## config.mk

```make
export PLATFORM = ihp-sg13g2
export DESIGN_NAME = clk_ctl
export DESIGN_NICKNAME = d
export VERILOG_FILES = /design/src/rtl/clk_ctl_pkg.sv /design/src/rtl/clk_ctl_phase_counter.sv /design/src/rtl/clk_ctl.sv
export SDC_FILE = /design/constraint.sdc
export NUM_CORES = 1
export LEC_CHECK = 0
export BUFFER_PORTS_ARGS = -buffer_cell sg13g2_buf_2
export CAP_MARGIN = 20
export CORE_AREA = 20 20 83 86
export CTS_CLUSTER_SIZE = 7
export DETAILED_ROUTE_END_ITERATION = 8
export DIE_AREA = 0 0 103 106
export PLACE_DENSITY = 0.7
export SYNTH_ARGS = -nofsm -noshare
export SYNTH_HDL_FRONTEND = slang
export SYNTH_HIERARCHICAL = 1
export SYNTH_SLANG_ARGS = --single-unit
export TNS_END_PERCENT = 10
```

## constraint.sdc

```tcl
create_clock -name clk_in -period 3.9 [get_ports clk_in]
set_input_delay 1.17 -clock clk_in [delete_from_list [all_inputs] [get_ports clk_in]]
set_output_delay 1.17 -clock clk_in [all_outputs]
set_load 0.005 [all_outputs]
```

## src/rtl/clk_ctl_pkg.sv

```systemverilog
// clk_ctl_pkg: shared state encoding and half-period constants for the
// programmable CPU clock controller (clk_ctl) and its phase counter.
package clk_ctl_pkg;

   typedef enum logic [1:0] {
      ST_HALT = 2'd0,
      ST_RUN  = 2'd1,
      ST_STEP = 2'd2
   } state_t;

   // Half-period (in clk_in cycles) loaded by reset: 12-cycle period, 1 MHz from 12 MHz.
   localparam int unsigned DEFAULT_HALF = 6;

   // Smallest legal half-period; a config value of 0 is raised to this.
   localparam int unsigned MIN_HALF = 1;

endpackage

```

## src/rtl/clk_ctl_phase_counter.sv

```systemverilog
// phase_counter: counts clk_in cycles within one phi2 phase and flags the
// terminal count (count == half-1). Synchronous clear has priority over enable.
module phase_counter
   import clk_ctl_pkg::*;
#(
   parameter int DIV_W = 4
) (
   input  logic             clk,
   input  logic             rst,
   input  logic             en,
   input  logic             clr,
   input  logic [DIV_W-1:0] half,
   output logic [DIV_W-1:0] count,
   output logic             tc
);

   // Phase cycle counter: cleared at phase end or while halted, else advances when enabled.
   always_ff @(posedge clk or posedge rst) begin
      if (rst) begin
         count <= {DIV_W{1'b0}};
      end else if (clr) begin
         count <= {DIV_W{1'b0}};
      end else if (en) begin
         count <= count + {{(DIV_W-1){1'b0}}, 1'b1};
      end else begin
         count <= count;
      end
   end

   // half is never below 1, so half-1 cannot wrap.
   assign tc = (count == (half - {{(DIV_W-1){1'b0}}, 1'b1}));

endmodule

```

## src/rtl/clk_ctl.sv

```systemverilog
// clk_ctl: programmable CPU clock controller. Produces a registered phi2 with
// one-cycle rise/fall strobes from clk_in, sequencing run / halt / single-step
// so phi2 only stops low and no phase is ever shortened.
// Build option: define CLK_CTL_STEP_EN to include the single-step (STEP) state;
// without it step_req is ignored and step_done stays 0.
module clk_ctl
#(
   parameter int DIV_W    = 4,
   parameter int DEF_HALF = clk_ctl_pkg::DEFAULT_HALF
) (
   input  logic             clk_in,
   input  logic             reset,
   input  logic             run_req,
   input  logic             step_req,
   input  logic             cfg_valid,
   input  logic [DIV_W-1:0] cfg_half,
   output logic             cfg_ready,
   output logic             phi2,
   output logic             phi2_rise,
   output logic             phi2_fall,
   output logic             halted,
   output logic             step_done
);
   import clk_ctl_pkg::*;

   state_t           state;
   state_t           state_nx;
   logic [DIV_W-1:0] half_reg;
   logic [DIV_W-1:0] half_nx;
   logic [DIV_W-1:0] count;
   logic [DIV_W-1:0] count_nx;
   logic             tc;
   logic             cnt_en;
   logic             cnt_clr;
   logic             accept;
   logic             phi2_nx;
   logic             rise_nx;
   logic             fall_nx;
   logic             halted_nx;
   logic             step_done_nx;
   logic             cfg_ready_nx;

`ifndef CLK_CTL_STEP_EN
   logic unused_step;
   assign unused_step = step_req;
`endif

   // Raise a zero half-period to the minimum so the counter always terminates.
   function automatic logic [DIV_W-1:0] clamp_half(input logic [DIV_W-1:0] v);
      if (v < DIV_W'(MIN_HALF)) begin
         return DIV_W'(MIN_HALF);
      end else begin
         return v;
      end
   endfunction

   phase_counter #(
      .DIV_W (DIV_W)
   ) u_phase_counter (
      .clk   (clk_in),
      .rst   (reset),
      .en    (cnt_en),
      .clr   (cnt_clr),
      .half  (half_reg),
      .count (count),
      .tc    (tc)
   );

   // Next-state, phi2/strobe, config and lookahead-ready decode.
   always_comb begin
      state_nx     = state;
      phi2_nx      = phi2;
      rise_nx      = 1'b0;
      fall_nx      = 1'b0;
      step_done_nx = 1'b0;
      accept       = cfg_valid & cfg_ready;
      if (accept) begin
         half_nx = clamp_half(cfg_half);
      end else begin
         half_nx = half_reg;
      end

      case (state)
         ST_HALT: begin
            phi2_nx = 1'b0;
            if (run_req) begin
               state_nx = ST_RUN;
            end
`ifdef CLK_CTL_STEP_EN
            else if (step_req) begin
               state_nx = ST_STEP;
            end
`endif
            else begin
               state_nx = ST_HALT;
            end
         end
         ST_RUN: begin
            if (!phi2 && !run_req) begin
               // Low phase may only be stretched, so stop right here.
               state_nx = ST_HALT;
            end else if (tc) begin
               phi2_nx = ~phi2;
               rise_nx = ~phi2;
               fall_nx = phi2;
               if (phi2 && !run_req) begin
                  state_nx = ST_HALT;
               end else begin
                  state_nx = ST_RUN;
               end
            end else begin
               state_nx = ST_RUN;
            end
         end
`ifdef CLK_CTL_STEP_EN
         ST_STEP: begin
            if (tc) begin
               phi2_nx = ~phi2;
               rise_nx = ~phi2;
               fall_nx = phi2;
               if (phi2) begin
                  step_done_nx = 1'b1;
                  state_nx     = run_req ? ST_RUN : ST_HALT;
               end else begin
                  state_nx = ST_STEP;
               end
            end else begin
               state_nx = ST_STEP;
            end
         end
`endif
         default: begin
            state_nx = ST_HALT;
            phi2_nx  = 1'b0;
         end
      endcase

      cnt_en  = (state != ST_HALT);
      cnt_clr = tc | (state_nx == ST_HALT);
      if (cnt_clr) begin
         count_nx = {DIV_W{1'b0}};
      end else if (cnt_en) begin
         count_nx = count + {{(DIV_W-1){1'b0}}, 1'b1};
      end else begin
         count_nx = count;
      end

      halted_nx    = (state_nx == ST_HALT);
      // Ready next cycle when halted or when that cycle ends a high phase.
      cfg_ready_nx = halted_nx |
                     (phi2_nx & (count_nx == (half_nx - {{(DIV_W-1){1'b0}}, 1'b1})));
   end

   // State, half-period and all registered outputs.
   always_ff @(posedge clk_in or posedge reset) begin
      if (reset) begin
         state     <= ST_HALT;
         half_reg  <= DIV_W'(DEF_HALF);
         phi2      <= 1'b0;
         phi2_rise <= 1'b0;
         phi2_fall <= 1'b0;
         halted    <= 1'b1;
         step_done <= 1'b0;
         cfg_ready <= 1'b1;
      end else begin
         state     <= state_nx;
         half_reg  <= half_nx;
         phi2      <= phi2_nx;
         phi2_rise <= rise_nx;
         phi2_fall <= fall_nx;
         halted    <= halted_nx;
         step_done <= step_done_nx;
         cfg_ready <= cfg_ready_nx;
      end
   end

endmodule

```

## ihp-sg13g2_excerpts/config.mk

```make
# Excerpt of ihp-sg13g2/config.mk
# The design's config.mk overrides what is set with ?=.
export DONT_USE_CELLS += \
sg13g2_lgcp_1 \
sg13g2_sighold \
sg13g2_slgcp_1 \
sg13g2_dfrbp_2
export IO_PLACER_V ?= Metal2
export IO_PLACER_H ?= Metal3
export MIN_ROUTING_LAYER    ?= Metal2
export MAX_ROUTING_LAYER    ?= Metal5
```

## ihp-sg13g2_excerpts/tech.lef

```lef
# Excerpt of ihp-sg13g2/lef/sg13g2_tech.lef
LAYER Metal1
  TYPE ROUTING ;
  DIRECTION HORIZONTAL ;
  PITCH 0.42 ;
  WIDTH 0.16 ;
END Metal1
LAYER Metal2
  TYPE ROUTING ;
  DIRECTION VERTICAL ;
  PITCH 0.48 ;
  WIDTH 0.20 ;
END Metal2
LAYER Metal3
  TYPE ROUTING ;
  DIRECTION HORIZONTAL ;
  PITCH 0.42 ;
  WIDTH 0.20 ;
END Metal3
LAYER Metal4
  TYPE ROUTING ;
  DIRECTION VERTICAL ;
  PITCH 0.48 ;
  WIDTH 0.20 ;
END Metal4
LAYER Metal5
  TYPE ROUTING ;
  DIRECTION HORIZONTAL ;
  PITCH 0.42 ;
  WIDTH 0.20 ;
END Metal5
# Excerpt of ihp-sg13g2/lef/sg13g2_stdcell.lef
SITE CoreSite
  CLASS CORE ;
  SIZE 0.48 BY 3.78 ;
END CoreSite
```

## ihp-sg13g2_excerpts/setRC.tcl

```tcl
# Excerpt of ihp-sg13g2/setRC.tcl
# Resistance in kohm and capacitance in pF, per um of wire. Final timing uses extracted values instead.
set_layer_rc -layer Metal2 -resistance 2.53519E-03 -capacitance 1.69121E-04
set_layer_rc -layer Metal3 -resistance 1.54329E-03 -capacitance 1.82832E-04
set_layer_rc -layer Metal4 -resistance 6.31424E-04 -capacitance 1.66454E-04
set_layer_rc -layer Metal5 -resistance 6.84051E-04 -capacitance 8.57431E-05
set_wire_rc -signal -resistance 2.07259E-03 -capacitance 1.73072E-04
set_wire_rc -clock -resistance 2.48603E-03 -capacitance 1.44812E-04
```

## ihp-sg13g2_excerpts/cells.lib

```liberty
/* Parts of the Liberty data used for synthesis and timing (excerpt, values as in the source).
   Cells: for some kinds of gate, the type with the most total area after synthesis of the first
   run. Some cells of the worst setup path after synthesis of the first run are included. Some of
   that path's arcs have their delay table, in full. Where several tables fit an arc's edges, the
   slowest sets its delay; tables that set no delay on this path are left out. Everything else is
   left out. */
/* ihp-sg13g2/lib/sg13g2_stdcell_typ_1p20V_25C.lib */
library (sg13g2_stdcell_typ_1p20V_25C) {
  delay_model : table_lookup;
  capacitive_load_unit (1,pf);
  leakage_power_unit : "1pW";
  time_unit : "1ns";
  voltage_unit : "1V";
  input_threshold_pct_fall : 50;
  input_threshold_pct_rise : 50;
  nom_temperature : 25;
  nom_voltage : 1.2;
  output_threshold_pct_fall : 50;
  output_threshold_pct_rise : 50;
  slew_lower_threshold_pct_fall : 20;
  slew_lower_threshold_pct_rise : 20;
  slew_upper_threshold_pct_fall : 80;
  slew_upper_threshold_pct_rise : 80;
  operating_conditions (sg13g2_stdcell_typ_1p20V_25C) {
    process : 1;
    temperature : 25;
    voltage : 1.2;
  }
  lu_table_template (TIMING_DELAY_7x7ds1) {
    variable_1 : input_net_transition;
    variable_2 : total_output_net_capacitance;
  }
  cell (sg13g2_a22oi_1) {
    area : 10.8486;
    pin (Y) {
      direction : "output";
      function : "!((A1*A2)+(B1*B2))";
      timing () {
        related_pin : "B2";
        timing_sense : negative_unate;
        timing_type : combinational;
        when : "(A1 * !A2)";
        cell_fall (TIMING_DELAY_7x7ds1) {
          index_1 ("0.0186, 0.0966, 0.174, 0.3294, 0.6408, 1.263, 2.5074");
          index_2 ("0.001, 0.0234, 0.039, 0.0648, 0.108, 0.18, 0.3");
          values ( \
            "0.0346027, 0.128508, 0.192537, 0.297978, 0.474808, 0.768829, 1.25867", \
            "0.0598503, 0.170419, 0.23514, 0.340913, 0.517417, 0.811947, 1.30177", \
            "0.0741788, 0.206527, 0.275347, 0.382694, 0.559502, 0.853616, 1.34394", \
            "0.0935818, 0.263053, 0.343488, 0.461037, 0.642365, 0.936887, 1.42612", \
            "0.1207, 0.346919, 0.449692, 0.590871, 0.795374, 1.10384, 1.59528", \
            "0.156251, 0.466003, 0.601299, 0.786018, 1.0386, 1.39681, 1.92503", \
            "0.202641, 0.623543, 0.812434, 1.06019, 1.39482, 1.84742, 2.47895" \
          );
        }
      }
    }
    pin (A1) {
      direction : "input";
      capacitance : 0.00310361;
    }
    pin (A2) {
      direction : "input";
      capacitance : 0.00309569;
    }
    pin (B1) {
      direction : "input";
      capacitance : 0.00303787;
    }
    pin (B2) {
      direction : "input";
      capacitance : 0.00301539;
    }
  }
  cell (sg13g2_dfrbpq_1) {
    area : 48.9888;
    cell_leakage_power : 510.516;
    pin (Q) {
      direction : "output";
      function : "IQ";
    }
    pin (CLK) {
      direction : "input";
      capacitance : 0.00276968;
    }
    pin (D) {
      direction : "input";
      capacitance : 0.00141962;
    }
    pin (RESET_B) {
      direction : "input";
      capacitance : 0.00508666;
    }
    ff (IQ,IQN) {
      clear : "RESET_B'";
      clocked_on : "CLK";
      next_state : "D";
    }
  }
  cell (sg13g2_nor2_1) {
    area : 7.2576;
    cell_leakage_power : 82.9235;
    pin (Y) {
      direction : "output";
      function : "!(A+B)";
    }
    pin (A) {
      direction : "input";
      capacitance : 0.00304068;
    }
    pin (B) {
      direction : "input";
      capacitance : 0.00291906;
    }
  }
  cell (sg13g2_nor4_1) {
    area : 10.8864;
    pin (Y) {
      direction : "output";
      function : "!(A+B+C+D)";
      timing () {
        related_pin : "D";
        timing_sense : negative_unate;
        timing_type : combinational;
        cell_rise (TIMING_DELAY_7x7ds1) {
          index_1 ("0.0186, 0.0966, 0.174, 0.3294, 0.6408, 1.263, 2.5074");
          index_2 ("0.001, 0.0234, 0.039, 0.0648, 0.108, 0.18, 0.3");
          values ( \
            "0.0712824, 0.340684, 0.524092, 0.827121, 1.33399, 2.17858, 3.58569", \
            "0.0957404, 0.36616, 0.550425, 0.854404, 1.36177, 2.2068, 3.61504", \
            "0.114737, 0.393262, 0.577371, 0.881373, 1.38924, 2.23396, 3.64324", \
            "0.142229, 0.450934, 0.636209, 0.939482, 1.44672, 2.29249, 3.70033", \
            "0.181979, 0.553765, 0.752806, 1.06226, 1.56895, 2.41377, 3.82111", \
            "0.239627, 0.705366, 0.941185, 1.28362, 1.81035, 2.65385, 4.05714", \
            "0.326447, 0.919395, 1.21411, 1.62979, 2.23262, 3.13332, 4.55137" \
          );
        }
      }
    }
    pin (A) {
      direction : "input";
      capacitance : 0.00298675;
    }
    pin (B) {
      direction : "input";
      capacitance : 0.003003;
    }
    pin (C) {
      direction : "input";
      capacitance : 0.00297233;
    }
    pin (D) {
      direction : "input";
      capacitance : 0.00283259;
    }
  }
  cell (sg13g2_xnor2_1) {
    area : 14.5152;
    cell_leakage_power : 194.767;
    pin (Y) {
      direction : "output";
      function : "!(A^B)";
    }
    pin (A) {
      direction : "input";
      capacitance : 0.00562179;
    }
    pin (B) {
      direction : "input";
      capacitance : 0.00508831;
    }
  }
}
```

; Cells and area after synthesis of the first run, for the excerpt's cell types
[synth_cell_usage]
columns = cell_type, count, area_um2
row1 = dfrbpq_1, 14, 685.8
row2 = xnor2_1, 9, 130.6
row3 = nor2_1, 11, 79.8
row4 = a22oi_1, 3, 32.5
row5 = nor4_1, 1, 10.9
row6 = other types (19), 65, 616.9
row7 = total, 103, 1556.6

; Slew, load and delay along the worst setup path after synthesis of the first run
; No wires, ideal clock.
[synth_launch]
kind = input-to-reg
port_arrival_ns = 1.1700
[synth_path_arcs]
columns = cell_type, pins, edges, in_slew_ns, fanout, load_cap_pF, cell_delay_ns
row1 = nor2_1, A->Y, fall->rise, 0.0000, 2, 0.0082, 0.0781
row2 = mux2_1, S->X, rise->fall, 0.0838, 1, 0.0027, 0.1716
row3 = mux2_2, A0->X, fall->fall, 0.0345, 1, 0.0056, 0.1330
row4 = xnor2_1, A->Y, fall->fall, 0.0408, 1, 0.0027, 0.0888
row5 = nor4_1, D->Y, fall->rise, 0.0392, 1, 0.0031, 0.1028
row6 = a22oi_1, B2->Y, rise->fall, 0.1165, 1, 0.0014, 0.0658
[synth_capture]
arrival_ns = 1.8100
required_time_ns = 3.7695
setup_slack_ns = 1.9595

==> results of run 1 <==
==> layer usage <==
metal   part of all wire, %  wire length (um)  GRT usage [%]  vias to the layer above
Metal2                   57              1360           9.29                      286
Metal1                    -                 -              -                      375
Metal3                   41               981           4.64                       16
Metal5                    0                 0              0                        -
Metal4                  2.1                50              0                        0
==> worst max-delay path: stages <==
cell and delay [ns]:
buf_2 0.05, nand2b_1 0.09, buf_1 0.16, o21ai_1 0.17
xor2_1 0.16, mux2_1 0.18, a22oi_1 0.08
==> stage by stage <==
step                instance area [um2]  util (%)  cells  hold WS, ns
floorplan                          1560         -    103        0.292
global placement                   1670      44.3    117        0.323
detailed placement                 1670      44.3    117        0.322
CTS                                1700      45.0    120        0.344
global route                       1700      45.0    120        0.368
finish                             1700      45.0    120        0.342
==> cell type report <==
type	instances	area [um2]	share of cell area [%]
inverters	12	65.3	3.84
multi-input cells	74	777	45.7
flip-flops and latches	14	686	40.3
repair buffers	16	138	8.11
tie cells	1	7.26	0.427
clock buffers	3	27.2	1.60
==> cells in the mapped netlist <==
library cell  count
tielo             1
buf_4             1
nand3b_1          2
a22oi_1           3
nor2b_1           6
inv_1            12
nand2_1          10
mux2_1            3
nand3_1           2
xor2_1            6
nand4_1           2
nor4_1            1
and2_1            1
nand2_2           1
dfrbpq_1         14
nand2b_1          3
buf_1             1
nor3_1            5
mux2_2            1
xnor2_1           9
a21oi_1           3
o21ai_1           4
nor2_1           11
a21o_1            1
==> power breakdown <==
group	switching (uW)	internal (uW)	total, uW
Sequential	8.96	205	214
Combinational	27.3	28.6	55.9
Clock	26.6	15.5	42.2
Total	62.8	249	312
==> cells by family (layout without fill, tap and decap cells) <==
logic type                Yosys count  count (layout)  share of synthesized area (%)
DFF                                14              14                           44.1
AOI/OAI and AO/OA                  11              11                           6.99
xor gates and xnor gates           15              15                           14.0
other                               1               1                          0.466
muxes                               4               4                           4.78
buffers and inverters              14              31                           5.59
and+or+nand+nor                    44              44                           24.1
==> worst min-delay path by stage <==
stage	slack [ns]	startpoint	end
after floorplan	0.29	half_reg[2]$_DFF_PP1_	half_reg[2]$_DFF_PP1_
after global placement	0.32	half_reg[2]$_DFF_PP1_	half_reg[2]$_DFF_PP1_
after detailed placement	0.32	phi2$_DFF_PP0_	phi2_rise$_DFF_PP0_
after CTS	0.34	half_reg[2]$_DFF_PP1_	half_reg[2]$_DFF_PP1_
after global routing	0.37	phi2$_DFF_PP0_	phi2_rise$_DFF_PP0_
final	0.34	half_reg[2]$_DFF_PP1_	half_reg[2]$_DFF_PP1_
==> metrics.txt, run 1 <==
startpoint types=primary input; CTS Buf Count=3; Worst Hold Depth=2; leading cell type in the layout, fill and taps excluded=buf_2; setup slack, reg-to-reg=~2.4 ns; CTS root buffer=buf_2; DR DRC count=0; fin nets=131; crit path max fanout=8; num ports=15; Clock Skews=0.00165 ns; die width=103 um; fin crit period=between 2 and 2.5 ns; max-fanout violation count=0; most frequent cells in the layout=buf_2 (15), dfrbpq_1 (14), inv_1 (12); total gr overflow=0; Post-DP HPWL=about 1900 um; post-synthesis sequential area ratio=between 40% and 50%; crit share post-route=51.3%; P per Cell Area=about 180 nW/um2; post-synthesis cell area=about 1600 um2; Tap Count=0; crit path capture=cfg_ready$_DFF_PP1_; number of diodes=0; top cells by area, synth=dfrbpq_1 (44%), xnor2_1 (8.4%), xor2_1 (5.6%), nor2_1 (5.1%), nand2_1 (4.7%); vias in the first global route=approximately 680; RSZ-0062 raised after global routing=no; Hold Path Class=reg -> reg; Post-Place Setup Slack=roughly 1.7 ns; GPL Wtd Cong=0.469; Sink Count=14; Worst Setup End Kind=flop; global-route wire length before repair=3990 um; Worst Max-Slew Pin Slew=about 0.21 ns; layout cell share with drive strength beyond 1=roughly 14%; Lkg Pwr=0.137 uW; hold buffers post-CTS=0; vias per std cell=roughly 5.6; # resized after CTS=0; CP arrival=~2 ns; Core Footprint=approximately 3800 um2; starting DRC count in detailed routing=55; ANT nets after route=0; largest net degree at the start of global routing=9; Mapped Avg Cell Area=15.1 um2; endpoints failing setup=0; status=completed; die area=approximately 11,000 um2; Post-Synthesis Net Count=~110; fillers=230; Post-Route Setup TNS=0 ns; initial antenna violation count=0; Distinct cells, synth=24; via count=677; largest area contributor in the netlist=dfrbpq_1; H-tree Lvls=1; GRT Total Usage=under 10%; Worst Path Required=just under 4 ns; Post-Syn Instances=roughly 100; Fmax=~500 MHz; worst r2r dst=cfg_ready$_DFF_PP1_; FF+latch count, synth=14; number of I/O port buffers=12; WL final=roughly 2400 um; final max-slew violation count=0; Layout area overhead=9.21%; Setup crit start=cfg_valid; Max Root-Sink Buffers=2; Starting Density=between 40% and 50%; VDD IR-drop max=approximately 1300 uV; share of the synthesized area in the top cell type=around 44%; TritonCTS clock tree=built; first drt pass iteration count=4; Rows=16; total chip power=312 uW; clock slew at the register clock pins of the worst setup and hold paths=approximately 0.07 ns; postcts setup bufs=0; final hold viol count=0; Relative slew margins=91.7%; Die Y=approximately 110 um; crit path setup slack, layout=around 1.9 ns; Worst Path Class, Setup=in -> reg; max cap viols=0; Clk Latency, worst-skew pair=roughly 0.17 ns; R2R depth=9; wire per inst=between 15 and 20 um; number of synthesis warnings=4; Reg-to-Reg Start=u_phase_counter/count[2]$_DFFE_PP0P_
(Power assumes the default switching activity.)
==> run 2: changes to the inputs <==
==> constraint.sdc (replaced) <==
create_clock -name clk_in -period 2.1 [get_ports clk_in]
set_input_delay 0.63 -clock clk_in [delete_from_list [all_inputs] [get_ports clk_in]]
set_output_delay 0.63 -clock clk_in [all_outputs]
set_load 0.005 [all_outputs]
==> run 2 against run 1 <==
  * Core utilization is the same
  * Final area is the same
  * Sequential share of layout area is the same
  * Non-clock buffer count is the same
  * Critical path depth grew 2
  * Register-to-register slack lost 1.8 ns
  * Cell count is the same
  * Power grew 86%
  * Critical endpoint unchanged
  * Largest cell class unchanged
==> metrics.txt, run 2 (synthesis gave the netlist of run 1 again) <==
Rows=16 (unchanged); GPL Wtd Cong=0.469 (about the same); DR DRC count=0 (unchanged); Sink Count=14 (unchanged); fin nets=131 (unchanged); crit path max fanout=5 (-3); RSZ-0062 raised after global routing=no; area post-placement=1670 um2 (unchanged); clock slew at the register clock pins of the worst setup and hold paths=0.08 ns (about the same); VDD IR-drop max=2190 uV (+73%); number of I/O port buffers=12 (unchanged); final hold viol count=0 (unchanged); H-tree Lvls=1 (unchanged); fillers=235 (+2.2%); CTS Buf Count=3 (unchanged); global-route wire length before repair=4070 um (+2.0%); postcts setup bufs=0 (unchanged); vias per std cell=5.56 (-1.5%); Clk Latency, worst-skew pair=0.18 ns (about the same); max cap viols=0 (unchanged); setup slack, reg-to-reg=0.57 ns (-1.82 ns); Worst Path Required=2.15 ns (-1.80 ns); Tap Count=0 (unchanged); WL final=2410 um (+0.75%); startpoint types=flop; wire per inst=20.1 um (+0.75%); die area=10,900 um2 (unchanged); most frequent cells in the layout=buf_2 (15), dfrbpq_1 (14), inv_1 (12); CP arrival=1.59 ns (-0.46 ns); hold buffers post-CTS=0 (unchanged); final max-slew violation count=0 (unchanged); CTS root buffer=buf_2; largest net degree at the start of global routing=9 (unchanged); fin area=1700 um2 (unchanged); Worst Max-Slew Pin Slew=0.212 ns (+0.00314 ns); GRT Total Usage=3.40% (+0.096 points); Die Y=106 um (unchanged); status=completed; total gr overflow=0 (unchanged); TritonCTS clock tree=built; Core Footprint=3770 um2 (unchanged); fin crit period=1.53 ns; die width=103 um (unchanged); Post-DP HPWL=1930 um (+0.81%); Fmax=between 600 and 700 MHz; Clock Skews=0.00880 ns (+0.00714 ns); ANT nets after route=0 (unchanged); leading cell type in the layout, fill and taps excluded=buf_2; starting DRC count in detailed routing=34 (-38%); Layout area overhead=9.21% (unchanged); Starting Density=41.2% (unchanged); endpoints failing setup=0 (unchanged); Lkg Pwr=0.134 uW (-1.7%); Relative slew margins=91.6% (-0.13 points); via count=667 (-1.5%); Worst Setup End Kind=flop; max-fanout violation count=0 (unchanged); num ports=15 (unchanged); Hold Path Class=reg -> reg; # resized after CTS=0 (unchanged); initial antenna violation count=0 (unchanged); Worst Path Class, Setup=reg -> reg; number of diodes=0 (unchanged); crit share post-route=73.1%; Post-Route Setup TNS=0 ns (unchanged); Final Core Density=45.0% (unchanged); vias in the first global route=663 (-1.9%); layout cell share with drive strength beyond 1=14.2% (unchanged); P per Cell Area=342 nW/um2 (+86%); first drt pass iteration count=2 (-2); Max Root-Sink Buffers=2 (unchanged)
## run 2: cell counts in the layout (fill, tap and decap cells not counted)
No cell type changed its count.
## run 2: path summary, 6_finish.rpt
| check | startpoint | endpoint | depth (start not counted) |
|---|---|---|---|
| max | u_phase_counter/count[2]$_DFFE_PP0P_ | cfg_ready$_DFF_PP1_ | 9 |
| min | state[0]$_DFF_PP0_ | phi2_fall$_DFF_PP0_ | 2 |
| max reg2reg | u_phase_counter/count[2]$_DFFE_PP0P_ | cfg_ready$_DFF_PP1_ | 9 |
| min reg2reg | state[0]$_DFF_PP0_ | phi2_fall$_DFF_PP0_ | 2 |
| max in group asynchronous | reset | state[0]$_DFF_PP0_ | 3 |
| min in group asynchronous | reset | half_reg[3]$_DFF_PP0_ | 2 |
## run 2: power by group
group	total (uW)	internal [uW]	switching, uW
clock network	79.9	28.8	51.0
logic	104	53.1	51.3
registers	398	381	16.8
total	582	463	119
## run 2: layout make-up
cell class,instances,area [um2],share of cell area (%)
Clock buffer,3,27.2,1.60
Multi-Input combinational cell,74,777,45.7
Inverter,12,65.3,3.84
Tie cell,1,7.26,0.427
Timing Repair Buffer,16,138,8.11
Sequential cell,14,686,40.3
## run 2: worst max-delay path, stage by stage (launching register included)
cell,delay (ns)
dfrbpq_1,0.27
xor2_1,0.17
mux2_1,0.19
a22oi_1,0.09
nor2_1,0.08
a21oi_1,0.16
nand2_1,0.10
xor2_1,0.12
nor4_1,0.15
a22oi_1,0.08
## run 2: stage by stage
step	instances	setup WS, ns	hold WS [ns]	total power [uW]
2_1_floorplan	103	0.699	0.292	481
3_3_place_gp	117	0.478	0.323	505
3_5_place_dp	117	0.450	0.324	509
4_1_cts	120	0.565	0.344	586
5_1_grt	120	0.409	0.375	610
6_report	120	0.566	0.342	582
## run 2: routing by layer
layer	GRT usage (%)	routed length, um
Metal3	4.71	961
Metal5	0	0
Metal4	0	28
Metal2	9.66	1420
